This run uses the ASAP7 PDK with modified .lib files. The gates' delay, capacitance and power values were changed, so the results differ from those of the original ASAP7. The other PDK files (.lef, .gds, wire RC) are unchanged.

**src/rtl/lcd_bus_timer_pkg.sv**
```systemverilog
// Shared types, timing defaults and command classification for the LCD bus timer.
// Optional busy-flag polling is enabled by defining LCD_BUSY_POLL_EN.
package lcd_bus_timer_pkg;

  typedef enum logic [3:0] {
    ST_PWRUP,
    ST_IDLE,
    ST_SETUP,
    ST_PULSE,
    ST_HOLD,
    ST_EXEC,
    ST_PSETUP,
    ST_PPULSE,
    ST_PHOLD
  } lcd_state_e;

  localparam int unsigned PWRUP_CYC_DEF      = 750000;
  localparam int unsigned SETUP_CYC_DEF      = 4;
  localparam int unsigned PULSE_CYC_DEF      = 25;
  localparam int unsigned HOLD_CYC_DEF       = 2;
  localparam int unsigned EXEC_SHORT_CYC_DEF = 2000;
  localparam int unsigned EXEC_LONG_CYC_DEF  = 80000;

  // Clear display (0x01) and return home (0x02/0x03) need the long execution wait.
  function automatic logic is_long_cmd(input logic rs, input logic [7:0] data);
    return (!rs) && (data[7:2] == 6'd0) && (data[1:0] != 2'd0);
  endfunction

  function automatic int unsigned max_cyc(input int unsigned a, input int unsigned b,
                                          input int unsigned c, input int unsigned d,
                                          input int unsigned e, input int unsigned f);
    int unsigned m;
    m = a;
    if (b > m) m = b;
    if (c > m) m = c;
    if (d > m) m = d;
    if (e > m) m = e;
    if (f > m) m = f;
    return m;
  endfunction

endpackage

```
**src/rtl/lcd_bus_timer_if.sv**
```systemverilog
// Command handshake from the sequencer plus the HD44780 pin bundle.
// master = sequencer/board side, slave = lcd_bus_timer.
interface lcd_bus_timer_if;
  logic       cmd_valid;
  logic       cmd_ready;
  logic       cmd_rs;
  logic [7:0] cmd_data;
  logic       busy;
  logic       lcd_rs;
  logic       lcd_rw;
  logic       lcd_en;
  logic [7:0] lcd_db_out;
  logic       lcd_db_oe;
  logic [7:0] lcd_db_in;
  logic       poll_timeout;

  modport master (
    output cmd_valid, cmd_rs, cmd_data, lcd_db_in,
    input  cmd_ready, busy, lcd_rs, lcd_rw, lcd_en, lcd_db_out, lcd_db_oe, poll_timeout
  );

  modport slave (
    input  cmd_valid, cmd_rs, cmd_data, lcd_db_in,
    output cmd_ready, busy, lcd_rs, lcd_rw, lcd_en, lcd_db_out, lcd_db_oe, poll_timeout
  );
endinterface

```
**src/rtl/lcd_bus_timer_delay_cnt.sv**
```systemverilog
// Loadable down-counter that saturates at zero; one instance times every FSM state.
// Reset loads RST_VAL so the power-up wait starts straight out of reset.
module lcd_delay_cnt #(
  parameter int unsigned   CW      = 8,
  parameter logic [CW-1:0] RST_VAL = '0
) (
  input  logic          clk,
  input  logic          rst_n,
  input  logic          load_i,
  input  logic [CW-1:0] load_val_i,
  output logic          zero_o
);

  logic [CW-1:0] cnt_q;

  always_ff @(posedge clk) begin
    if (!rst_n) begin
      cnt_q <= RST_VAL;
    end else if (load_i) begin
      cnt_q <= load_val_i;
    end else if (cnt_q != '0) begin
      cnt_q <= cnt_q - CW'(1);
    end
  end

  assign zero_o = (cnt_q == '0);

endmodule

```
**src/rtl/lcd_bus_timer.sv**
```systemverilog
// HD44780 write-cycle timer: one byte per handshake, with setup/pulse/hold/exec timing.
// Define LCD_BUSY_POLL_EN to replace the fixed exec wait by busy-flag polling.
module lcd_bus_timer
  import lcd_bus_timer_pkg::*;
#(
  parameter int unsigned PWRUP_CYC      = PWRUP_CYC_DEF,
  parameter int unsigned SETUP_CYC      = SETUP_CYC_DEF,
  parameter int unsigned PULSE_CYC      = PULSE_CYC_DEF,
  parameter int unsigned HOLD_CYC       = HOLD_CYC_DEF,
  parameter int unsigned EXEC_SHORT_CYC = EXEC_SHORT_CYC_DEF,
  parameter int unsigned EXEC_LONG_CYC  = EXEC_LONG_CYC_DEF
) (
  input logic            clk,
  input logic            rst_n,
  lcd_bus_timer_if.slave bus
);

  localparam int unsigned CW = $clog2(max_cyc(PWRUP_CYC, SETUP_CYC, PULSE_CYC, HOLD_CYC,
                                              EXEC_SHORT_CYC, EXEC_LONG_CYC)) + 1;

  // Counter reload values: a state lasting N cycles starts its count at N-1.
  localparam logic [CW-1:0] LD_PWRUP = CW'(PWRUP_CYC - 1);
  localparam logic [CW-1:0] LD_SETUP = CW'(SETUP_CYC - 1);
  localparam logic [CW-1:0] LD_PULSE = CW'(PULSE_CYC - 1);
  localparam logic [CW-1:0] LD_HOLD  = CW'(HOLD_CYC - 1);
  localparam logic [CW-1:0] LD_SHORT = CW'(EXEC_SHORT_CYC - 1);
  localparam logic [CW-1:0] LD_LONG  = CW'(EXEC_LONG_CYC - 1);

  lcd_state_e    state_q;
  logic          cmd_ready_q;
  logic          lcd_en_q;
  logic          lcd_rs_q;
  logic          lcd_rw_q;
  logic          lcd_db_oe_q;
  logic [7:0]    lcd_db_q;

  logic          cnt_load_d;
  logic [CW-1:0] cnt_val_d;
  logic          cnt_zero;
  logic          accept;

  assign accept = bus.cmd_valid & cmd_ready_q;

`ifdef LCD_BUSY_POLL_EN
  logic [CW-1:0] poll_cnt_q;
  logic          poll_busy_q;
  logic          poll_timeout_q;
  logic          poll_expired;

  assign poll_expired = (poll_cnt_q == CW'(EXEC_LONG_CYC));
`endif

  always_comb begin
    cnt_load_d = 1'b0;
    cnt_val_d  = '0;
    case (state_q)
      ST_IDLE:  if (accept)   begin cnt_load_d = 1'b1; cnt_val_d = LD_SETUP; end
      ST_SETUP: if (cnt_zero) begin cnt_load_d = 1'b1; cnt_val_d = LD_PULSE; end
      ST_PULSE: if (cnt_zero) begin cnt_load_d = 1'b1; cnt_val_d = LD_HOLD;  end
      ST_HOLD: if (cnt_zero) begin
        cnt_load_d = 1'b1;
`ifdef LCD_BUSY_POLL_EN
        cnt_val_d  = LD_SETUP;
`else
        cnt_val_d  = is_long_cmd(lcd_rs_q, lcd_db_q) ? LD_LONG : LD_SHORT;
`endif
      end
`ifdef LCD_BUSY_POLL_EN
      ST_PSETUP: if (cnt_zero) begin cnt_load_d = 1'b1; cnt_val_d = LD_PULSE; end
      ST_PPULSE: if (cnt_zero) begin cnt_load_d = 1'b1; cnt_val_d = LD_HOLD;  end
      ST_PHOLD:  if (cnt_zero && poll_busy_q) begin cnt_load_d = 1'b1; cnt_val_d = LD_SETUP; end
`endif
      default: ;
    endcase
  end

  lcd_delay_cnt #(
    .CW      (CW),
    .RST_VAL (LD_PWRUP)
  ) u_cnt (
    .clk        (clk),
    .rst_n      (rst_n),
    .load_i     (cnt_load_d),
    .load_val_i (cnt_val_d),
    .zero_o     (cnt_zero)
  );

  always_ff @(posedge clk) begin
    if (!rst_n) begin
      state_q        <= ST_PWRUP;
      cmd_ready_q    <= 1'b0;
      lcd_en_q       <= 1'b0;
      lcd_rs_q       <= 1'b0;
      lcd_rw_q       <= 1'b0;
      lcd_db_oe_q    <= 1'b1;
      lcd_db_q       <= 8'h00;
`ifdef LCD_BUSY_POLL_EN
      poll_cnt_q     <= '0;
      poll_busy_q    <= 1'b0;
      poll_timeout_q <= 1'b0;
`endif
    end else begin
`ifdef LCD_BUSY_POLL_EN
      poll_timeout_q <= 1'b0;
`endif
      case (state_q)
        ST_PWRUP: if (cnt_zero) begin
          state_q     <= ST_IDLE;
          cmd_ready_q <= 1'b1;
        end
        ST_IDLE: if (accept) begin
          state_q     <= ST_SETUP;
          cmd_ready_q <= 1'b0;
          lcd_rs_q    <= bus.cmd_rs;
          lcd_db_q    <= bus.cmd_data;
          lcd_rw_q    <= 1'b0;
          lcd_db_oe_q <= 1'b1;
        end
        ST_SETUP: if (cnt_zero) begin
          state_q  <= ST_PULSE;
          lcd_en_q <= 1'b1;
        end
        ST_PULSE: if (cnt_zero) begin
          state_q  <= ST_HOLD;
          lcd_en_q <= 1'b0;
        end
        ST_HOLD: if (cnt_zero) begin
`ifdef LCD_BUSY_POLL_EN
          // Switch the bus to a busy-flag read: rs=0, rw=1, pads released.
          state_q     <= ST_PSETUP;
          lcd_rs_q    <= 1'b0;
          lcd_rw_q    <= 1'b1;
          lcd_db_oe_q <= 1'b0;
          poll_cnt_q  <= '0;
          poll_busy_q <= 1'b0;
`else
          state_q <= ST_EXEC;
`endif
        end
        ST_EXEC: if (cnt_zero) begin
          state_q     <= ST_IDLE;
          cmd_ready_q <= 1'b1;
        end
`ifdef LCD_BUSY_POLL_EN
        ST_PSETUP, ST_PPULSE, ST_PHOLD: begin
          if (poll_expired) begin
            state_q        <= ST_IDLE;
            cmd_ready_q    <= 1'b1;
            lcd_en_q       <= 1'b0;
            lcd_rw_q       <= 1'b0;
            lcd_db_oe_q    <= 1'b1;
            poll_timeout_q <= 1'b1;
          end else begin
            poll_cnt_q <= poll_cnt_q + CW'(1);
            if (cnt_zero) begin
              case (state_q)
                ST_PSETUP: begin
                  state_q  <= ST_PPULSE;
                  lcd_en_q <= 1'b1;
                end
                ST_PPULSE: begin
                  // Busy flag is captured on the last en-high cycle.
                  state_q     <= ST_PHOLD;
                  lcd_en_q    <= 1'b0;
                  poll_busy_q <= bus.lcd_db_in[7];
                end
                default: begin
                  if (poll_busy_q) begin
                    state_q <= ST_PSETUP;
                  end else begin
                    state_q     <= ST_IDLE;
                    cmd_ready_q <= 1'b1;
                    lcd_rw_q    <= 1'b0;
                    lcd_db_oe_q <= 1'b1;
                  end
                end
              endcase
            end
          end
        end
`endif
        default: begin
          state_q     <= ST_PWRUP;
          cmd_ready_q <= 1'b0;
          lcd_en_q    <= 1'b0;
        end
      endcase
    end
  end

  assign bus.cmd_ready  = cmd_ready_q;
  assign bus.busy       = ~cmd_ready_q;
  assign bus.lcd_rs     = lcd_rs_q;
  assign bus.lcd_rw     = lcd_rw_q;
  assign bus.lcd_en     = lcd_en_q;
  assign bus.lcd_db_out = lcd_db_q;
  assign bus.lcd_db_oe  = lcd_db_oe_q;
`ifdef LCD_BUSY_POLL_EN
  assign bus.poll_timeout = poll_timeout_q;
`else
  assign bus.poll_timeout = 1'b0;
`endif

endmodule

```
**src/flat_wrapper.sv**
```systemverilog
// flat-port wrapper written by rule: the top's interface ports become plain ports
module lcd_bus_timer_flat import lcd_bus_timer_pkg::*;
#(
  parameter int unsigned PWRUP_CYC      = PWRUP_CYC_DEF,
  parameter int unsigned SETUP_CYC      = SETUP_CYC_DEF,
  parameter int unsigned PULSE_CYC      = PULSE_CYC_DEF,
  parameter int unsigned HOLD_CYC       = HOLD_CYC_DEF,
  parameter int unsigned EXEC_SHORT_CYC = EXEC_SHORT_CYC_DEF,
  parameter int unsigned EXEC_LONG_CYC  = EXEC_LONG_CYC_DEF
)
  (clk, rst_n, bus_cmd_valid, bus_cmd_rs, bus_cmd_data, bus_lcd_db_in, bus_cmd_ready, bus_busy, bus_lcd_rs, bus_lcd_rw, bus_lcd_en, bus_lcd_db_out, bus_lcd_db_oe, bus_poll_timeout);
  lcd_bus_timer_if bus_i ();
  input logic clk;
  input logic rst_n;
  input wire logic [$bits(bus_i.cmd_valid)-1:0] bus_cmd_valid;
  input wire logic [$bits(bus_i.cmd_rs)-1:0] bus_cmd_rs;
  input wire logic [$bits(bus_i.cmd_data)-1:0] bus_cmd_data;
  input wire logic [$bits(bus_i.lcd_db_in)-1:0] bus_lcd_db_in;
  output wire logic [$bits(bus_i.cmd_ready)-1:0] bus_cmd_ready;
  output wire logic [$bits(bus_i.busy)-1:0] bus_busy;
  output wire logic [$bits(bus_i.lcd_rs)-1:0] bus_lcd_rs;
  output wire logic [$bits(bus_i.lcd_rw)-1:0] bus_lcd_rw;
  output wire logic [$bits(bus_i.lcd_en)-1:0] bus_lcd_en;
  output wire logic [$bits(bus_i.lcd_db_out)-1:0] bus_lcd_db_out;
  output wire logic [$bits(bus_i.lcd_db_oe)-1:0] bus_lcd_db_oe;
  output wire logic [$bits(bus_i.poll_timeout)-1:0] bus_poll_timeout;
  assign bus_i.cmd_valid = bus_cmd_valid;
  assign bus_i.cmd_rs = bus_cmd_rs;
  assign bus_i.cmd_data = bus_cmd_data;
  assign bus_i.lcd_db_in = bus_lcd_db_in;
  assign bus_cmd_ready = bus_i.cmd_ready;
  assign bus_busy = bus_i.busy;
  assign bus_lcd_rs = bus_i.lcd_rs;
  assign bus_lcd_rw = bus_i.lcd_rw;
  assign bus_lcd_en = bus_i.lcd_en;
  assign bus_lcd_db_out = bus_i.lcd_db_out;
  assign bus_lcd_db_oe = bus_i.lcd_db_oe;
  assign bus_poll_timeout = bus_i.poll_timeout;
  lcd_bus_timer #(.PWRUP_CYC(PWRUP_CYC), .SETUP_CYC(SETUP_CYC), .PULSE_CYC(PULSE_CYC), .HOLD_CYC(HOLD_CYC), .EXEC_SHORT_CYC(EXEC_SHORT_CYC), .EXEC_LONG_CYC(EXEC_LONG_CYC)) u_core (.clk(clk), .rst_n(rst_n), .bus(bus_i));
endmodule
```
**config.mk**
```make
export PLATFORM = asap7
export DESIGN_NAME = lcd_bus_timer_flat
export DESIGN_NICKNAME = d
export VERILOG_FILES = /design/src/rtl/lcd_bus_timer_pkg.sv /design/src/rtl/lcd_bus_timer_if.sv /design/src/rtl/lcd_bus_timer_delay_cnt.sv /design/src/rtl/lcd_bus_timer.sv /design/src/flat_wrapper.sv
export SDC_FILE = /design/constraint.sdc
export NUM_CORES = 1
export LEC_CHECK = 0
export BUFFER_PORTS_ARGS = -buffer_cell BUFx2_ASAP7_75t_R
export CAP_MARGIN = 20
export CORE_AREA = 1 1 8.6 8.8
export CORNER = WC
export CTS_CLUSTER_SIZE = 24
export DETAILED_ROUTE_END_ITERATION = 6
export DIE_AREA = 0 0 9.6 9.8
export PLACE_DENSITY = 0.89
export SYNTH_ARGS = -nofsm -noshare
export SYNTH_HDL_FRONTEND = slang
export SYNTH_HIERARCHICAL = 1
export SYNTH_MINIMUM_KEEP_SIZE = 0
export SYNTH_SLANG_ARGS = --single-unit
export TNS_END_PERCENT = 100
export WC_NLDM_LIB_FILES = /design/modified/asap7sc7p5t_AO_RVT_SS_nldm_211120.lib /design/modified/asap7sc7p5t_INVBUF_RVT_SS_nldm_220122.lib /design/modified/asap7sc7p5t_OA_RVT_SS_nldm_211120.lib /design/modified/asap7sc7p5t_SIMPLE_RVT_SS_nldm_211120.lib /design/modified/asap7sc7p5t_SEQ_RVT_SS_nldm_220123.lib
```
**constraint.sdc**
```tcl
# times in ps, capacitances in fF
create_clock -name clk -period 692 [get_ports clk]
set_input_delay 34.6 -clock clk [delete_from_list [all_inputs] [get_ports clk]]
set_output_delay 34.6 -clock clk [all_outputs]
set_load 0.5 [all_outputs]
```
**asap7_excerpts/config.mk**
```make
# Excerpt of asap7/config.mk
# The design's config.mk overrides what is set with ?=.
export DONT_USE_CELLS          = *x1p*_ASAP7* *xp*_ASAP7*
export DONT_USE_CELLS          += SDF* ICG*
export IO_PLACER_H             ?= M4
export IO_PLACER_V             ?= M5
export PLACE_DENSITY ?= 0.60
export MIN_ROUTING_LAYER       ?= M2
export MIN_CLK_ROUTING_LAYER   ?= M4
export MAX_ROUTING_LAYER       ?= M7
```
**asap7_excerpts/tech.lef**
```lef
# Excerpt of asap7/lef/asap7_tech_1x_201209.lef
LAYER M1
  TYPE ROUTING ;
  DIRECTION VERTICAL ;
  PITCH 0.036 ;
  WIDTH 0.018 ;
END M1
LAYER M2
  TYPE ROUTING ;
  DIRECTION HORIZONTAL ;
  WIDTH 0.018 ;
  PITCH 0.045 0.036 ;
END M2
LAYER M3
  TYPE ROUTING ;
  DIRECTION VERTICAL ;
  PITCH 0.036 ;
  WIDTH 0.018 ;
END M3
LAYER M4
  TYPE ROUTING ;
  DIRECTION HORIZONTAL ;
  PITCH 0.048 ;
  WIDTH 0.024 ;
END M4
LAYER M5
  TYPE ROUTING ;
  DIRECTION VERTICAL ;
  PITCH 0.048 ;
  WIDTH 0.024 ;
END M5
LAYER M6
  TYPE ROUTING ;
  DIRECTION HORIZONTAL ;
  PITCH 0.064 ;
  WIDTH 0.032 ;
END M6
LAYER M7
  TYPE ROUTING ;
  DIRECTION VERTICAL ;
  PITCH 0.064 ;
  WIDTH 0.032 ;
  TYPE ROUTING ;
  DIRECTION VERTICAL ;
END M7
# Excerpt of asap7/lef/asap7sc7p5t_28_R_1x_220121a.lef
SITE asap7sc7p5t
  CLASS CORE ;
  SIZE 0.054 BY 0.270 ;
END asap7sc7p5t
```
**asap7_excerpts/setRC.tcl**
```tcl
# Excerpt of asap7/setRC.tcl
# kohm/um and fF/um, for estimates until the routed wires are extracted.
set_layer_rc -layer M2 -resistance 4.62311E-02 -capacitance 1.84542E-01
set_layer_rc -layer M3 -resistance 3.63251E-02 -capacitance 1.53955E-01
set_layer_rc -layer M4 -resistance 2.03083E-02 -capacitance 1.89434E-01
set_layer_rc -layer M5 -resistance 1.93005E-02 -capacitance 1.71593E-01
set_layer_rc -layer M6 -resistance 1.18619E-02 -capacitance 1.76146E-01
set_layer_rc -layer M7 -resistance 1.25311E-02 -capacitance 1.47030E-01
set_wire_rc -signal -resistance 3.23151E-02 -capacitance 1.73323E-01
set_wire_rc -clock -resistance 5.13971E-02 -capacitance 1.44549E-01
```
**asap7_excerpts/modified/cells.lib**
```liberty
/* modified .lib (not the original values) */
/* An excerpt, not the whole library; the values are the modified ones that the flow read. Cells:
   for some kinds of gate, the type with the most instances after synthesis of run 1. Some cells of
   the worst setup path after synthesis of run 1 are included. Delay tables are given for some arcs
   of that path, cut to the rows and columns near its slews and loads. Where several tables fit an
   arc's edges, the slowest sets its delay; tables that set no delay on this path are left out.
   Further tables are examples, with their first few index points only. All files have the units and
   conditions of the first. Other cells, attributes and tables are omitted. */
/* /design/modified/asap7sc7p5t_AO_RVT_SS_nldm_211120.lib (modified) */
library (asap7sc7p5t_AO_RVT_SS_nldm_211120) {
  delay_model : table_lookup;
  capacitive_load_unit (1,ff);
  leakage_power_unit : "1pW";
  time_unit : "1ps";
  voltage_unit : "1V";
  input_threshold_pct_fall : 50;
  input_threshold_pct_rise : 50;
  nom_voltage : 0.63;
  output_threshold_pct_fall : 50;
  output_threshold_pct_rise : 50;
  slew_lower_threshold_pct_fall : 10;
  slew_lower_threshold_pct_rise : 10;
  slew_upper_threshold_pct_fall : 90;
  slew_upper_threshold_pct_rise : 90;
  lu_table_template (delay_template_7x7_x1) {
    variable_1 : input_net_transition;
    variable_2 : total_output_net_capacitance;
  }
  cell (AO21x1_ASAP7_75t_R) {
    area : 0.08748;
    leakage_power () {
      value : 1212.63;
    }
    pin (Y) {
      direction : output;
      function : "(A1 * A2) + (B)";
      timing () {
        related_pin : "B";
        timing_sense : positive_unate;
        timing_type : combinational;
        when : "(!A1 * A2)";
        cell_rise (delay_template_7x7_x1) {
          index_1 ("5, 10, 20");
          index_2 ("0.72, 1.44");
          values ( \
            "20.0474, 25.0979", \
            "21.9112, 26.9374", \
            "25.5037, 30.5253" \
          );
        }
      }
    }
    pin (A1) {
      direction : input;
      capacitance : 0.365299;
    }
    pin (A2) {
      direction : input;
      capacitance : 0.375059;
    }
    pin (B) {
      direction : input;
      capacitance : 0.37569;
    }
  }
}
/* /design/modified/asap7sc7p5t_INVBUF_RVT_SS_nldm_220122.lib (modified) */
library (asap7sc7p5t_INVBUF_RVT_SS_nldm_211120) {
  lu_table_template (delay_template_7x7_x1) {
    variable_1 : input_net_transition;
    variable_2 : total_output_net_capacitance;
  }
  power_lut_template (power_template_7x7_x1) {
    variable_1 : input_transition_time;
    variable_2 : total_output_net_capacitance;
  }
  cell (BUFx2_ASAP7_75t_R) {
    area : 0.0729;
    leakage_power () {
      value : 1772.75;
    }
    pin (Y) {
      direction : output;
      function : "A";
      timing () {
        related_pin : "A";
        timing_sense : positive_unate;
        timing_type : combinational;
        cell_rise (delay_template_7x7_x1) {
          index_1 ("5, 10, 20");
          index_2 ("1.44, 2.88, 5.76");
          values ( \
            "23.4308, 28.5166, 37.7908", \
            "25.252, 30.3606, 39.5393", \
            "28.7011, 33.7636, 43.0463" \
          );
        }
      }
      internal_power () {
        related_pin : "A";
        rise_power (power_template_7x7_x1) {
          index_1 ("5, 10");
          index_2 ("1.44, 2.88, 5.76");
          values ( \
            "0.109547, 0.114537, 0.118442", \
            "0.108033, 0.112855, 0.116802" \
          );
        }
      }
    }
    pin (A) {
      direction : input;
      capacitance : 0.369745;
    }
  }
  cell (INVx1_ASAP7_75t_R) {
    area : 0.04374;
    leakage_power () {
      value : 898.091;
    }
    pin (Y) {
      direction : output;
      function : "!A";
      timing () {
        related_pin : "A";
        timing_sense : negative_unate;
        timing_type : combinational;
        cell_rise (delay_template_7x7_x1) {
          index_1 ("10, 20");
          index_2 ("2.88, 5.76");
          values ( \
            "25.4342, 43.6596", \
            "29.0224, 47.2264" \
          );
        }
      }
    }
    pin (A) {
      direction : input;
      capacitance : 0.572978;
    }
  }
}
/* /design/modified/asap7sc7p5t_OA_RVT_SS_nldm_211120.lib (modified) */
library (asap7sc7p5t_OA_RVT_SS_nldm_211120) {
  lu_table_template (delay_template_7x7_x1) {
    variable_1 : input_net_transition;
    variable_2 : total_output_net_capacitance;
  }
  cell (OA211x2_ASAP7_75t_R) {
    area : 0.11664;
    leakage_power () {
      value : 2087.59;
    }
    pin (Y) {
      direction : output;
      function : "(A1 * B * C) + (A2 * B * C)";
    }
    pin (A1) {
      direction : input;
      capacitance : 0.343914;
    }
    pin (A2) {
      direction : input;
      capacitance : 0.365866;
    }
    pin (B) {
      direction : input;
      capacitance : 0.277356;
    }
    pin (C) {
      direction : input;
      capacitance : 0.285119;
    }
  }
  cell (OA21x2_ASAP7_75t_R) {
    area : 0.10206;
    pin (Y) {
      direction : output;
      function : "(A1 * B) + (A2 * B)";
      timing () {
        related_pin : "A1";
        timing_sense : positive_unate;
        timing_type : combinational;
        cell_rise (delay_template_7x7_x1) {
          index_1 ("10, 20, 40");
          index_2 ("1.44, 2.88, 5.76");
          values ( \
            "39.0259, 46.1725, 58.6329", \
            "43.2723, 50.3847, 62.8546", \
            "51.3182, 58.4057, 70.7801" \
          );
        }
      }
    }
    pin (A1) {
      direction : input;
      capacitance : 0.389884;
    }
    pin (A2) {
      direction : input;
      capacitance : 0.412622;
    }
    pin (B) {
      direction : input;
      capacitance : 0.404022;
    }
  }
}
/* /design/modified/asap7sc7p5t_SIMPLE_RVT_SS_nldm_211120.lib (modified) */
library (asap7sc7p5t_SIMPLE_RVT_SS_nldm_211120) {
  lu_table_template (delay_template_7x7_x1) {
    variable_1 : input_net_transition;
    variable_2 : total_output_net_capacitance;
  }
  power_lut_template (power_template_7x7_x1) {
    variable_1 : input_transition_time;
    variable_2 : total_output_net_capacitance;
  }
  cell (AND2x2_ASAP7_75t_R) {
    area : 0.08748;
    leakage_power () {
      value : 2439.14;
    }
    pin (Y) {
      direction : output;
      function : "(A * B)";
      internal_power () {
        related_pin : "B";
        rise_power (power_template_7x7_x1) {
          index_1 ("5, 10, 20");
          index_2 ("1.44, 2.88, 5.76");
          values ( \
            "0.13746, 0.143449, 0.148768", \
            "0.135778, 0.141371, 0.146836", \
            "0.132263, 0.137443, 0.142603" \
          );
        }
      }
    }
    pin (A) {
      direction : input;
      capacitance : 0.384847;
    }
    pin (B) {
      direction : input;
      capacitance : 0.421734;
    }
  }
  cell (AND4x2_ASAP7_75t_R) {
    area : 0.11664;
    pin (Y) {
      direction : output;
      function : "(A * B * C * D)";
      timing () {
        related_pin : "A";
        timing_sense : positive_unate;
        timing_type : combinational;
        cell_rise (delay_template_7x7_x1) {
          index_1 ("10, 20, 40, 80, 160");
          index_2 ("1.44, 2.88");
          values ( \
            "44.7112, 51.4879", \
            "46.8536, 53.6005", \
            "52.0609, 58.7729", \
            "62.3699, 69.1069", \
            "77.7415, 84.7224" \
          );
        }
      }
    }
    pin (A) {
      direction : input;
      capacitance : 0.474649;
    }
    pin (B) {
      direction : input;
      capacitance : 0.438725;
    }
    pin (C) {
      direction : input;
      capacitance : 0.435604;
    }
    pin (D) {
      direction : input;
      capacitance : 0.450803;
    }
  }
  cell (NAND2x1_ASAP7_75t_R) {
    area : 0.08748;
    leakage_power () {
      value : 1060.7;
    }
    pin (Y) {
      direction : output;
      function : "(!A) + (!B)";
    }
    pin (A) {
      direction : input;
      capacitance : 0.860156;
    }
    pin (B) {
      direction : input;
      capacitance : 0.859733;
    }
  }
  cell (NAND3x1_ASAP7_75t_R) {
    area : 0.16038;
    pin (Y) {
      direction : output;
      function : "(!A) + (!B) + (!C)";
      timing () {
        related_pin : "A";
        timing_sense : negative_unate;
        timing_type : combinational;
        cell_fall (delay_template_7x7_x1) {
          index_1 ("20, 40, 80");
          index_2 ("1.44, 2.88");
          values ( \
            "12.5661, 16.9971", \
            "16.0655, 21.5252", \
            "20.4148, 27.7969" \
          );
        }
      }
    }
    pin (A) {
      direction : input;
      capacitance : 1.12093;
    }
    pin (B) {
      direction : input;
      capacitance : 1.08913;
    }
    pin (C) {
      direction : input;
      capacitance : 1.04093;
    }
  }
  cell (NOR2x1_ASAP7_75t_R) {
    area : 0.08748;
    leakage_power () {
      value : 1487.78;
    }
    pin (Y) {
      direction : output;
      function : "(!A * !B)";
      timing () {
        related_pin : "A";
        timing_sense : negative_unate;
        timing_type : combinational;
        cell_rise (delay_template_7x7_x1) {
          index_1 ("5, 10, 20");
          index_2 ("0.72, 1.44, 2.88");
          values ( \
            "18.8253, 25.103, 37.5212", \
            "21.0287, 27.3529, 39.8222", \
            "24.843, 31.2144, 43.7596" \
          );
        }
      }
    }
    pin (A) {
      direction : input;
      capacitance : 0.808576;
    }
    pin (B) {
      direction : input;
      capacitance : 0.821862;
    }
  }
  cell (OR2x2_ASAP7_75t_R) {
    area : 0.08748;
    leakage_power () {
      value : 2643.55;
    }
    pin (Y) {
      direction : output;
      function : "(A) + (B)";
      timing () {
        related_pin : "A";
        timing_sense : positive_unate;
        timing_type : combinational;
        cell_rise (delay_template_7x7_x1) {
          index_1 ("5, 10");
          index_2 ("1.44, 2.88, 5.76");
          values ( \
            "24.3843, 29.3443, 38.3215", \
            "26.1446, 31.0999, 40.1053" \
          );
        }
      }
    }
    pin (A) {
      direction : input;
      capacitance : 0.316933;
    }
    pin (B) {
      direction : input;
      capacitance : 0.32617;
    }
  }
  cell (TIEHIx1_ASAP7_75t_R) {
    area : 0.04374;
    leakage_power () {
      value : 1.03824;
    }
    pin (H) {
      direction : output;
      function : "1";
    }
  }
  cell (XNOR2x2_ASAP7_75t_R) {
    area : 0.16038;
    leakage_power () {
      value : 3378.36;
    }
    pin (Y) {
      direction : output;
      function : "(A * B) + (!A * !B)";
      timing () {
        related_pin : "A";
        timing_sense : positive_unate;
        timing_type : combinational;
        when : "B";
        cell_rise (delay_template_7x7_x1) {
          index_1 ("5, 10, 20");
          index_2 ("1.44, 2.88, 5.76");
          values ( \
            "41.2492, 48.8617, 62.0148", \
            "42.961, 50.5763, 63.7307", \
            "46.335, 53.9363, 67.0948" \
          );
        }
      }
    }
    pin (A) {
      direction : input;
      capacitance : 0.893169;
    }
    pin (B) {
      direction : input;
      capacitance : 0.850203;
    }
  }
}
/* /design/modified/asap7sc7p5t_SEQ_RVT_SS_nldm_220123.lib (modified) */
library (asap7sc7p5t_SEQ_RVT_SS_nldm_220123) {
  lu_table_template (delay_template_7x7) {
    variable_1 : input_net_transition;
    variable_2 : total_output_net_capacitance;
  }
  power_lut_template (passive_power_template_7x1) {
    variable_1 : input_transition_time;
  }
  cell (DFFHQNx1_ASAP7_75t_R) {
    area : 0.2916;
    leakage_power () {
      value : 3053.79;
    }
    pin (QN) {
      direction : output;
      function : "IQN";
      timing () {
        related_pin : "CLK";
        timing_sense : non_unate;
        timing_type : rising_edge;
        cell_rise (delay_template_7x7) {
          index_1 ("5, 10");
          index_2 ("2.88, 5.76, 11.52");
          values ( \
            "63.2232, 78.2122, 105.191", \
            "64.5067, 79.493, 106.474" \
          );
        }
      }
    }
    pin (CLK) {
      direction : input;
      capacitance : 0.41984;
      internal_power () {
        when : "(!D * !QN)";
        fall_power (passive_power_template_7x1) {
          index_1 ("5, 10, 20");
          values ( \
            "0.600232, 0.597435, 0.591986" \
          );
        }
      }
    }
    pin (D) {
      direction : input;
      capacitance : 0.493242;
    }
    ff (IQN,IQNN) {
      clocked_on : "CLK";
      next_state : "!D";
    }
  }
}
```
(results with the modified .lib)
# == The excerpt's cells in the synthesized netlist of run 1 ==
# synth_cell_usage
cell_type,count,area_um2
DFFHQNx1,35,10.206
BUFx2,34,2.479
AND2x2,22,1.925
INVx1,21,0.919
OA211x2,14,1.633
AO21x1,13,1.137
OA21x2,11,1.123
OR2x2,11,0.962
XNOR2x2,6,0.962
AND4x2,4,0.467
NAND2x1,3,0.262
NAND3x1,2,0.321
NOR2x1,2,0.175
TIEHIx1,1,0.044
types not in the excerpt (24),80,9.900
total,259,32.513

# == Worst setup path after synthesis of run 1, arc by arc ==
# No wires, ideal clock.
# synth_path_start
kind,register to register
launch_clk_at_ps,0.0
# synth_path_arcs
cell_type,pins,edge_in_out,input_slew_ps,fanout,load_fF,arc_delay_ps
DFFHQNx1,CLK to QN,rise to rise,0.0,5,2.95,62.3
AND4x2,A to Y,rise to rise,42.4,3,2.09,55.7
BUFx6f,A to Y,rise to rise,28.3,10,5.58,31.0
AND4x2,A to Y,rise to rise,19.0,3,1.96,49.1
NAND3x1,A to Y,rise to fall,27.4,5,2.10,16.1
BUFx6f,A to Y,fall to fall,21.0,10,4.73,30.1
INVx1,A to Y,fall to rise,14.8,7,3.14,28.8
AND2x2,B to Y,rise to rise,48.0,4,1.47,37.4
AND3x1,C to Y,rise to rise,17.9,1,0.37,31.1
BUFx2,A to Y,rise to rise,14.4,5,1.79,28.0
AND2x2,A to Y,rise to rise,18.4,6,1.91,30.8
AO21x1,B to Y,rise to rise,19.8,1,0.37,23.0
BUFx2,A to Y,rise to rise,12.9,1,0.42,22.6
AND2x2,B to Y,rise to rise,9.5,1,0.39,23.0
OA21x2,A1 to Y,rise to rise,10.7,1,0.82,36.2
BUFx6f,A to Y,rise to rise,18.7,1,0.49,21.6
# synth_path_end
t_arrival_ps,526.8
t_required_ps,673.0
setup_slack_ps,146.2

(results with the modified .lib)
==> impl_metrics.tcl, run 1 <==
set metrics [dict create \
    status "finished, final reports clean" \
    critPathLaunchType "flop" \
    die_w_um 9.60 \
    drtPass1Iterations 3 \
    final.min_clock_period_ps 570 \
    grt_pass1_vias 1934 \
    finalSetupTns_ps 0 \
    cp_max_fo 32 \
    viasPerCell 7.01 \
    syn_to_final_growth_pct 0.225 \
    cts_setup_buffers 0 \
    yosys-top-cells-area "DFFHQNx1 (31%), BUFx2 (7.6%), AND2x2 (5.9%)" \
    yosys_most_used_dff "DFFHQNx1" \
    dr.first_iter.drc_count 38 \
    final.setup_skew_ps 7.07 \
    synthTopCellsByCount "DFFHQNx1 (35), BUFx2 (34), AND2x2 (22), INVx1 (21), OA211x2 (14)" \
    yosysSeqAreaShare 0.314 \
    clock-sinks 35 \
    async_flop_share 0 \
    num_io_pins 35 \
    drc_errors 0 \
    clk_transition_reported_paths_ps 45 \
    n_antenna_cell 0 \
    drtAntennaViolNets 0 \
    min_path_type "in2reg" \
    drv_cap 0 \
    rows 28 \
    synth.most_common_cell "DFFHQNx1" \
    die_h_um 9.80 \
    synth_cells 259 \
    synth.top_cell.area_share 0.314 \
    grt_pass1_wl_um 819 \
    yosysWarnings 34 \
    max_freq_ghz 1.76 \
    crit_type "reg2reg" \
    finalHoldViolCount 0 \
    fin_util 0.570 \
    synth_area_per_cell_sq_um 0.126 \
    cts_tree "built" \
    routed_wl_um 496 \
    cp-end-kind "flop" \
    synthesis.area_sq_um 32.5 \
    grt_usage 0.0664 \
    fin_nets 268 \
    rsz0062_at_grt "false" \
    cts_max_level 2 \
    ir_drop_v 0.000774 \
    cts_resized 0 \
    worst_slew_pin_slew_ps 114 \
    clockBufferDepth 2 \
    wire_per_inst_um 1.63 \
    overflow 0 \
    holdPathStages 2 \
    drive_gt1_frac 0.426 \
    postCtsHoldBufs 0 \
    dieArea_sq_um 94.1 \
    initial_core_util 0.569 \
    leakage_uw 0.451 \
    grt_start_max_net_pins 33 \
    io_buffers 23 \
    ctsRootBufferMaster "BUFx2" \
    period_share 0.823 \
    synth_seq_cells 35 \
    core_area_sq_um 57.2 \
    relSlewSlack 0.642 \
    finalSetupViolCount 0 \
    r2r_cells 9 \
    drv_slew 0 \
    cts_buffers 5 \
    num-fill-cells 289 \
    critPathArrivalTime_ps 637 \
    ys_types 38 \
    routed-via-count 2138 \
    dp_hpwl_um 357 \
    gp_congestion 0.504 \
    power_density_nw_per_um2 2910 \
    synth_area_leader_cell "DFFHQNx1" \
    clk_latency_ps 69 \
    cp.required_ps 760 \
]
-- placed cells by master (no fill, tap or decap), types with 4 or more instances in the layout --
master	n
TIELOx1	8
AND4x2	4
OA21x2	11
INVx1	21
AO221x1	7
AO32x1	4
OR3x1	5
OR2x2	11
AO21x1	13
DFFHQNx1	35
AND4x1	6
XNOR2x2	6
AOI211x1	6
BUFx2	28
OA211x2	14
AND2x2	22
AO22x1	5
AOI21x1	6
AND3x1	11
-- through the flow --
step	instances	setup slack, ps	instance area [sq um]	hold slack (ps)	total power (uW)
2_1_floorplan	266	146	32.8	80.8	68.8
3_3_place_gp	297	141	31.7	85.6	69.1
3_5_place_dp	297	133	31.7	87.8	69.2
4_1_cts	305	130	32.6	33.6	94.9
5_1_grt	305	104	32.6	33.9	96.3
6_report	305	122	32.6	35.6	94.7
-- state kept, by name, indices dropped and copies added (netlist names) --
name,cells
u_core/state_q,3
u_core/bus.lcd_db_out,8
u_core/bus.cmd_ready,1
u_core/bus.lcd_rs,1
u_core/bus.lcd_en,1
u_core/u_cnt/cnt_q,21
-- critical path, stage by stage, from the launching register on --
cell and delay (ps):
DFFHQNx1 75, AND4x2 79, AND4x2 63, NAND3x1 35
INVx1 53, AO21x1 40, BUFx6f 41, INVx1 45
OA211x2 83, OA21x2 47
-- final cells by class --
type,count,area [sq um],area share
clock buffer,8,0.889,0.0273
multi-input combinational,150,16.6,0.509
sequential,35,10.2,0.313
tap,56,1.63,0.0501
tie,9,0.394,0.0121
timing repair buffer,24,1.82,0.0559
inverter,23,1.05,0.0322
-- path summary, 6_finish.rpt --
kind                                          endpoint  slack (ps)                    from
worst min-delay path                 u_core/state_q[2]          36                   rst_n
worst max register to register   u_core/u_cnt/cnt_q[6]         122   u_core/u_cnt/cnt_q[0]
worst max-delay path             u_core/u_cnt/cnt_q[6]         122   u_core/u_cnt/cnt_q[0]
worst min register to register  u_core/u_cnt/cnt_q[16]          87  u_core/u_cnt/cnt_q[16]
-- layer usage --
metal / global-route usage / share of wire / wire [um]
M4: 0.0233 / 0.079 / 39
M6: 0 / 0 / 0
M2: 0.146 / 0.38 / 187
M5: 0.0227 / 0.040 / 20
M3: 0.131 / 0.50 / 249
M7: 0 / 0 / 0
-- power breakdown --
part | internal (uW) | switching, uW | leakage [uW]
combinational | 1.78 | 1.23 | 0.341
clock | 14.2 | 14.0 | 0.0144
sequential | 62.7 | 0.361 | 0.0954
-- cells by family after synthesis --
kind of cell | share of synthesized area
flip-flops | 0.314
AND/OR/NAND/NOR | 0.223
XOR/XNOR | 0.0399
AO/OA/AOI/OAI | 0.248
buffers and inverters | 0.173
other | 0.00269
Note: power is estimated with default switching activity, not from simulation.
==> run 2: changes to the inputs <==
--- a/config.mk
+++ b/config.mk
@@ -7,12 +7,12 @@
 export LEC_CHECK = 0
 export BUFFER_PORTS_ARGS = -buffer_cell BUFx2_ASAP7_75t_R
 export CAP_MARGIN = 20
-export CORE_AREA = 1 1 8.6 8.8
+export CORE_AREA = 1 1 9.1 9.3
 export CORNER = WC
 export CTS_CLUSTER_SIZE = 24
 export DETAILED_ROUTE_END_ITERATION = 6
-export DIE_AREA = 0 0 9.6 9.8
-export PLACE_DENSITY = 0.89
+export DIE_AREA = 0 0 10.1 10.3
+export PLACE_DENSITY = 0.83
 export SYNTH_ARGS = -nofsm -noshare
 export SYNTH_HDL_FRONTEND = slang
 export SYNTH_HIERARCHICAL = 1
==> constraint.sdc (replaced) <==
# times in ps, capacitances in fF
create_clock -name clk -period 510 [get_ports clk]
set_input_delay 25.5 -clock clk [delete_from_list [all_inputs] [get_ports clk]]
set_output_delay 25.5 -clock clk [all_outputs]
set_load 0.5 [all_outputs]
(results with the modified .lib)
==> run 2 against run 1 <==
Net effect:
- clock skew up 1.9 ps
- critical path type unchanged
- flip-flop and latch count unchanged
- core utilization down 6.3 points
- largest cell class unchanged
- largest power group unchanged
- final cell count up 2.3%
- non-clock buffer count up 3
- sequential power up 35%
- worst hold slack worse by 21 ps
- count of clock-buffer cells in the layout down 3
==> impl_metrics.tcl, run 2 (synthesized netlist as in run 1, its figures left out) <==
set metrics [dict create \
    status "finished, final reports clean" \
    multi_input_area_sq_um 16.7 \
    cts_max_level 2 \
    drtAntennaViolNets 0 \
    instances_no_fill 312 \
    overflow 0 \
    dieArea_sq_um 104 \
    timing.rr.start "u_core/state_q[1]" \
    cts_resized 0 \
    r2r_cells 8 \
    clk_latency_ps 75 \
    min_path_type "in2reg" \
    finalSetupViolCount 0 \
    drtPass1Iterations 4 \
    r2r_slack_ps 22 \
    worstHoldStart "rst_n" \
    crit_type "reg2reg" \
    regToRegEndpoint "u_core/u_cnt/cnt_q[3]" \
    grt_start_max_net_pins 32 \
    final_area_sq_um 33.1 \
    finalHoldViolCount 0 \
    routed_wl_um 517 \
    final_common_cell "DFFHQNx1" \
    holdPathStages 2 \
    clock-sinks 35 \
    min_to "u_core/u_cnt/cnt_q[10]" \
    drv_cap 0 \
    final.setup_skew_ps 8.94 \
    initial_core_util 0.499 \
    critPathLaunchType "flop" \
    grt_pass1_wl_um 864 \
    worst_slew_pin_slew_ps 106 \
    cts_tree "built" \
    dp_hpwl_um 377 \
    cp_max_fo 31 \
    grt_usage 0.0634 \
    io_buffers 23 \
    grt_pass1_vias 2033 \
    gp_congestion 0.545 \
    seq_area_sq_um 10.2 \
    cts_buffers 5 \
    leakage_uw 0.471 \
    viasPerCell 6.70 \
    final.min_clock_period_ps 488 \
    critPathArrivalTime_ps 559 \
    power_density_nw_per_um2 3740 \
    ir_drop_v 0.000963 \
    syn_to_final_growth_pct 1.71 \
    num-fill-cells 316 \
    rsz0062_at_grt "false" \
    clockBufferDepth 2 \
    regMostFlops "u_core/u_cnt/cnt_q" \
    cp-end-kind "flop" \
    drc_errors 0 \
    dr.first_iter.drc_count 38 \
    place_area_sq_um 32.4 \
    die_h_um 10.3 \
    drive_gt1_frac 0.437 \
    final_cell_mix "DFFHQNx1 (35), BUFx2 (28), INVx1 (20), AND2x2 (20), OA211x2 (14)" \
    die_w_um 10.1 \
    largest_reg_flops 21 \
    fin_nets 271 \
    relSlewSlack 0.667 \
    drv_slew 0 \
    core_area_sq_um 65.2 \
    wire_per_inst_um 1.66 \
    power_uw 124 \
    dp_cells 304 \
    clk_transition_reported_paths_ps 58 \
    cp.required_ps 581 \
    routed-via-count 2089 \
    num_io_pins 35 \
    cts_setup_buffers 0 \
    period_share 0.957 \
    n_antenna_cell 0 \
    rows 30 \
    postCtsHoldBufs 0 \
    ctsRootBufferMaster "BUFx2" \
    max_freq_ghz 2.05 \
    fin_util 0.507 \
]
run 2: cell types whose count changed in the layout (fill, tap and decap cells not counted):
| cell | change |
|---|---|
| AND2x2 | -2 |
| AND2x4 | +2 |
| BUFx10 | -2 |
| BUFx5 | -1 |
| BUFx6f | +3 |
| INVx1 | -1 |
| INVx4 | +2 |
| INVx5 | +2 |
run 2: final cells by class:
| cell class | instances | area share |
|---|---|---|
| clock buffer | 5 | 0.0110 |
| inverter | 23 | 0.0331 |
| sequential | 35 | 0.309 |
| clock inverter | 3 | 0.00882 |
| tie | 9 | 0.0119 |
| timing repair buffer | 27 | 0.0683 |
| tap | 60 | 0.0529 |
| multi-input combinational | 150 | 0.505 |
run 2: layer usage:
layer  vias to the layer above  routed length [um]  GRT usage
M7                           -                   0          0
M3                          99                 262      0.129
M1                         846                   -          -
M4                          12                  52     0.0314
M6                           0                   0          0
M2                        1132                 193      0.131
M5                           0                   8     0.0171
run 2: per-stage QoR:
stage	setup TNS [ps]	hold slack [ps]	setup WS, ps
after global routing	0	11.3	4.73
after detailed placement	0	86.6	34.3
final	0	15.0	22.0
after CTS	0	14.2	25.3
after floorplan	-1.72	71.7	-1.72
after global placement	0	87.6	44.6
run 2: critical path: stages (launching register included):
cell and delay [ps]:
DFFHQNx1 94, INVx2 31, OR5x1 76, INVx1 52, AO21x1 47, BUFx6f 42
AOI21x1 39, AO32x1 56, OR3x1 41
run 2: how the worst max path moves through the flow:
stage	from	end	slack, ps	cells after the start
CTS	u_core/state_q[1]	u_core/u_cnt/cnt_q[3]	25	8
global route	u_core/state_q[1]	u_core/u_cnt/cnt_q[3]	5	8
finish	u_core/state_q[1]	u_core/u_cnt/cnt_q[3]	22	8
detailed placement	u_core/state_q[1]	u_core/u_cnt/cnt_q[3]	34	8
global placement	u_core/state_q[1]	u_core/u_cnt/cnt_q[3]	45	8
floorplan	u_core/u_cnt/cnt_q[0]	u_core/u_cnt/cnt_q[4]	-2	15
run 2: power by group:
group,switching (uW),internal (uW)
Combinational,1.61,2.41
Clock,24.1,9.44
Sequential,0.487,85.1
Total,26.2,96.9
==> run 3: changes to the inputs <==
--- a/config.mk
+++ b/config.mk
@@ -7,12 +7,12 @@
 export LEC_CHECK = 0
 export BUFFER_PORTS_ARGS = -buffer_cell BUFx2_ASAP7_75t_R
 export CAP_MARGIN = 20
-export CORE_AREA = 1 1 9.1 9.3
+export CORE_AREA = 1 1 8.6 8.8
 export CORNER = WC
 export CTS_CLUSTER_SIZE = 24
 export DETAILED_ROUTE_END_ITERATION = 6
-export DIE_AREA = 0 0 10.1 10.3
-export PLACE_DENSITY = 0.83
+export DIE_AREA = 0 0 9.6 9.8
+export PLACE_DENSITY = 0.89
 export SYNTH_ARGS = -nofsm -noshare
 export SYNTH_HDL_FRONTEND = slang
 export SYNTH_HIERARCHICAL = 1
==> constraint.sdc (replaced) <==
# times in ps, capacitances in fF
create_clock -name clk -period 524 [get_ports clk]
set_input_delay 26.2 -clock clk [delete_from_list [all_inputs] [get_ports clk]]
set_output_delay 26.2 -clock clk [all_outputs]
set_load 0.5 [all_outputs]
(results with the modified .lib)
==> run 3 against run 2 <==
Net effect:
- sequential power down 2.6%
- flip-flop and latch count unchanged
- core utilization up 6.6 points
- sequential share of layout area up 0.26 points
- final cell count down 1.6%
- clock skew down 0.61 ps
- critical endpoint unchanged
- largest power group unchanged
- critical path depth unchanged
==> impl_metrics.tcl, run 3 (synthesized netlist as in run 1, its figures left out) <==
set metrics [dict create \
    grt_start_max_net_pins 32 \
    drive_gt1_frac 0.434 \
    postCtsHoldBufs 0 \
    clk_transition_reported_paths_ps 48 \
    grt_usage 0.0718 \
    wire_per_inst_um 1.69 \
    num-fill-cells 303 \
    die_w_um 9.60 \
    cp-end-kind "flop" \
    grt_pass1_vias 2057 \
    dieArea_sq_um 94.1 \
    place_area_sq_um 32.2 \
    viasPerCell 6.99 \
    period_share 0.904 \
    clock-sinks 35 \
    cp_cell_sequence "INVx2 > OR5x1 > INVx1 > AO21x1 > BUFx6f > AOI21x1 > AO32x1 > OR3x1" \
    drv_cap 0 \
    grt_pass1_wl_um 888 \
    routed-via-count 2145 \
    final_area_sq_um 32.8 \
    min_path_type "in2reg" \
    cp_max_fo 31 \
    initial_core_util 0.569 \
    cts_buffers 5 \
    largest_reg_flops 21 \
    routed_wl_um 518 \
    crit_buf_inv 3 \
    leakage_uw 0.465 \
    cts_setup_buffers 0 \
    dr.first_iter.drc_count 44 \
    n_antenna_cell 0 \
    finalSetupTns_ps 0 \
    cp.required_ps 596 \
    clockBufferDepth 2 \
    drc_errors 0 \
    ir_drop_v 0.00114 \
    cts_resized 0 \
    drv_slew 0 \
    gp_congestion 0.518 \
    cts_tree "built" \
    power_density_nw_per_um2 3540 \
    drtPass1Iterations 4 \
    rsz0062_at_grt "false" \
    syn_to_final_growth_pct 0.853 \
    max_freq_ghz 2.11 \
    path_delay_family "compound AO/OA/AOI/OAI gates" \
    crit_type "reg2reg" \
    ctsRootBufferMaster "BUFx2" \
    final_cell_mix "DFFHQNx1 (35), BUFx2 (28), AND2x2 (21)" \
    final.setup_skew_ps 8.32 \
    finalHoldViolCount 0 \
    drtAntennaViolNets 0 \
    critPathArrivalTime_ps 546 \
    final_common_cell "DFFHQNx1" \
    num_io_pins 35 \
    clk_latency_ps 69 \
    rows 28 \
    worst_slew_pin_slew_ps 120 \
    overflow 0 \
    io_buffers 23 \
    dp_hpwl_um 374 \
    final.min_clock_period_ps 474 \
    slowest_delay_ps 91 \
    die_h_um 9.80 \
    critPathSlowestCell "DFFHQNx1" \
    regMostFlops "u_core/u_cnt/cnt_q" \
    relSlewSlack 0.625 \
    cts_max_level 2 \
    critPathLaunchType "flop" \
    core_area_sq_um 57.2 \
    status "finished, final reports clean" \
    fin_nets 271 \
    finalSetupViolCount 0 \
]
[run 3: cell count changes in the layout (fill, tap and decap cells not counted)]
cell / delta
INVx3: +1
AND2x4: -1
BUFx5: +1
INVx4: -1
AND2x2: +1
INVx5: -2
[run 3: power by group]
part	internal, uW	total, uW	switching, uW	leakage (uW)
combinational	2.35	4.38	1.67	0.362
sequential	82.8	83.4	0.482	0.0954
clock	9.43	28.4	19.0	0.00777
total	94.6	116	21.1	0.465
[run 3: cell type report]
cell class,count,area (sq um),share of cell area
Multi-Input combinational cell,150,16.7,0.508
Sequential cell,35,10.2,0.311
Clock buffer,6,0.481,0.0147
Inverter,23,1.09,0.0333
Tap cell,56,1.63,0.0498
Timing Repair Buffer,27,2.26,0.0689
Tie cell,9,0.394,0.0120
Clock inverter,1,0.0729,0.00222
[run 3: through the flow]
step	hold slack [ps]	power [uW]	cells	setup WS [ps]	utilization
3_3_place_gp	86.1	91.2	300	60.9	0.564
2_1_floorplan	72.4	90.7	266	2.96	-
4_1_cts	24.9	116	307	53.5	0.574
5_1_grt	23.7	118	307	33.5	0.574
6_report	26.8	116	307	50.2	0.574
3_5_place_dp	86.2	91.3	300	55.3	0.564
[run 3: worst reg2reg max path: cells and delay by family, from the launching register on]
| family | cells | stage delay [ps] |
|---|---|---|
| AND/OR/NAND/NOR | 2 | 117 |
| flip-flops | 1 | 91 |
| buffers and inverters | 3 | 126 |
| AO/OA/AOI/OAI | 3 | 143 |
[run 3: worst paths after layout]
kind / startpoint / slack, ps / cells past startpoint / to
max reg2reg: u_core/state_q[1] / 50 / 8 / u_core/u_cnt/cnt_q[3]
min reg2reg: u_core/u_cnt/cnt_q[16] / 87 / 2 / u_core/u_cnt/cnt_q[16]
min: rst_n / 27 / 2 / u_core/bus.lcd_en
max: u_core/state_q[1] / 50 / 8 / u_core/u_cnt/cnt_q[3]
[run 3: metal layers]
metal  vias to the layer above  wire length [um]  track usage
M1                         845                 -            -
M5                           0                23       0.0254
M4                          26                38       0.0215
M2                        1156               193        0.159
M7                           -                 0            0
M3                         118               262        0.144
M6                           0                 0            0
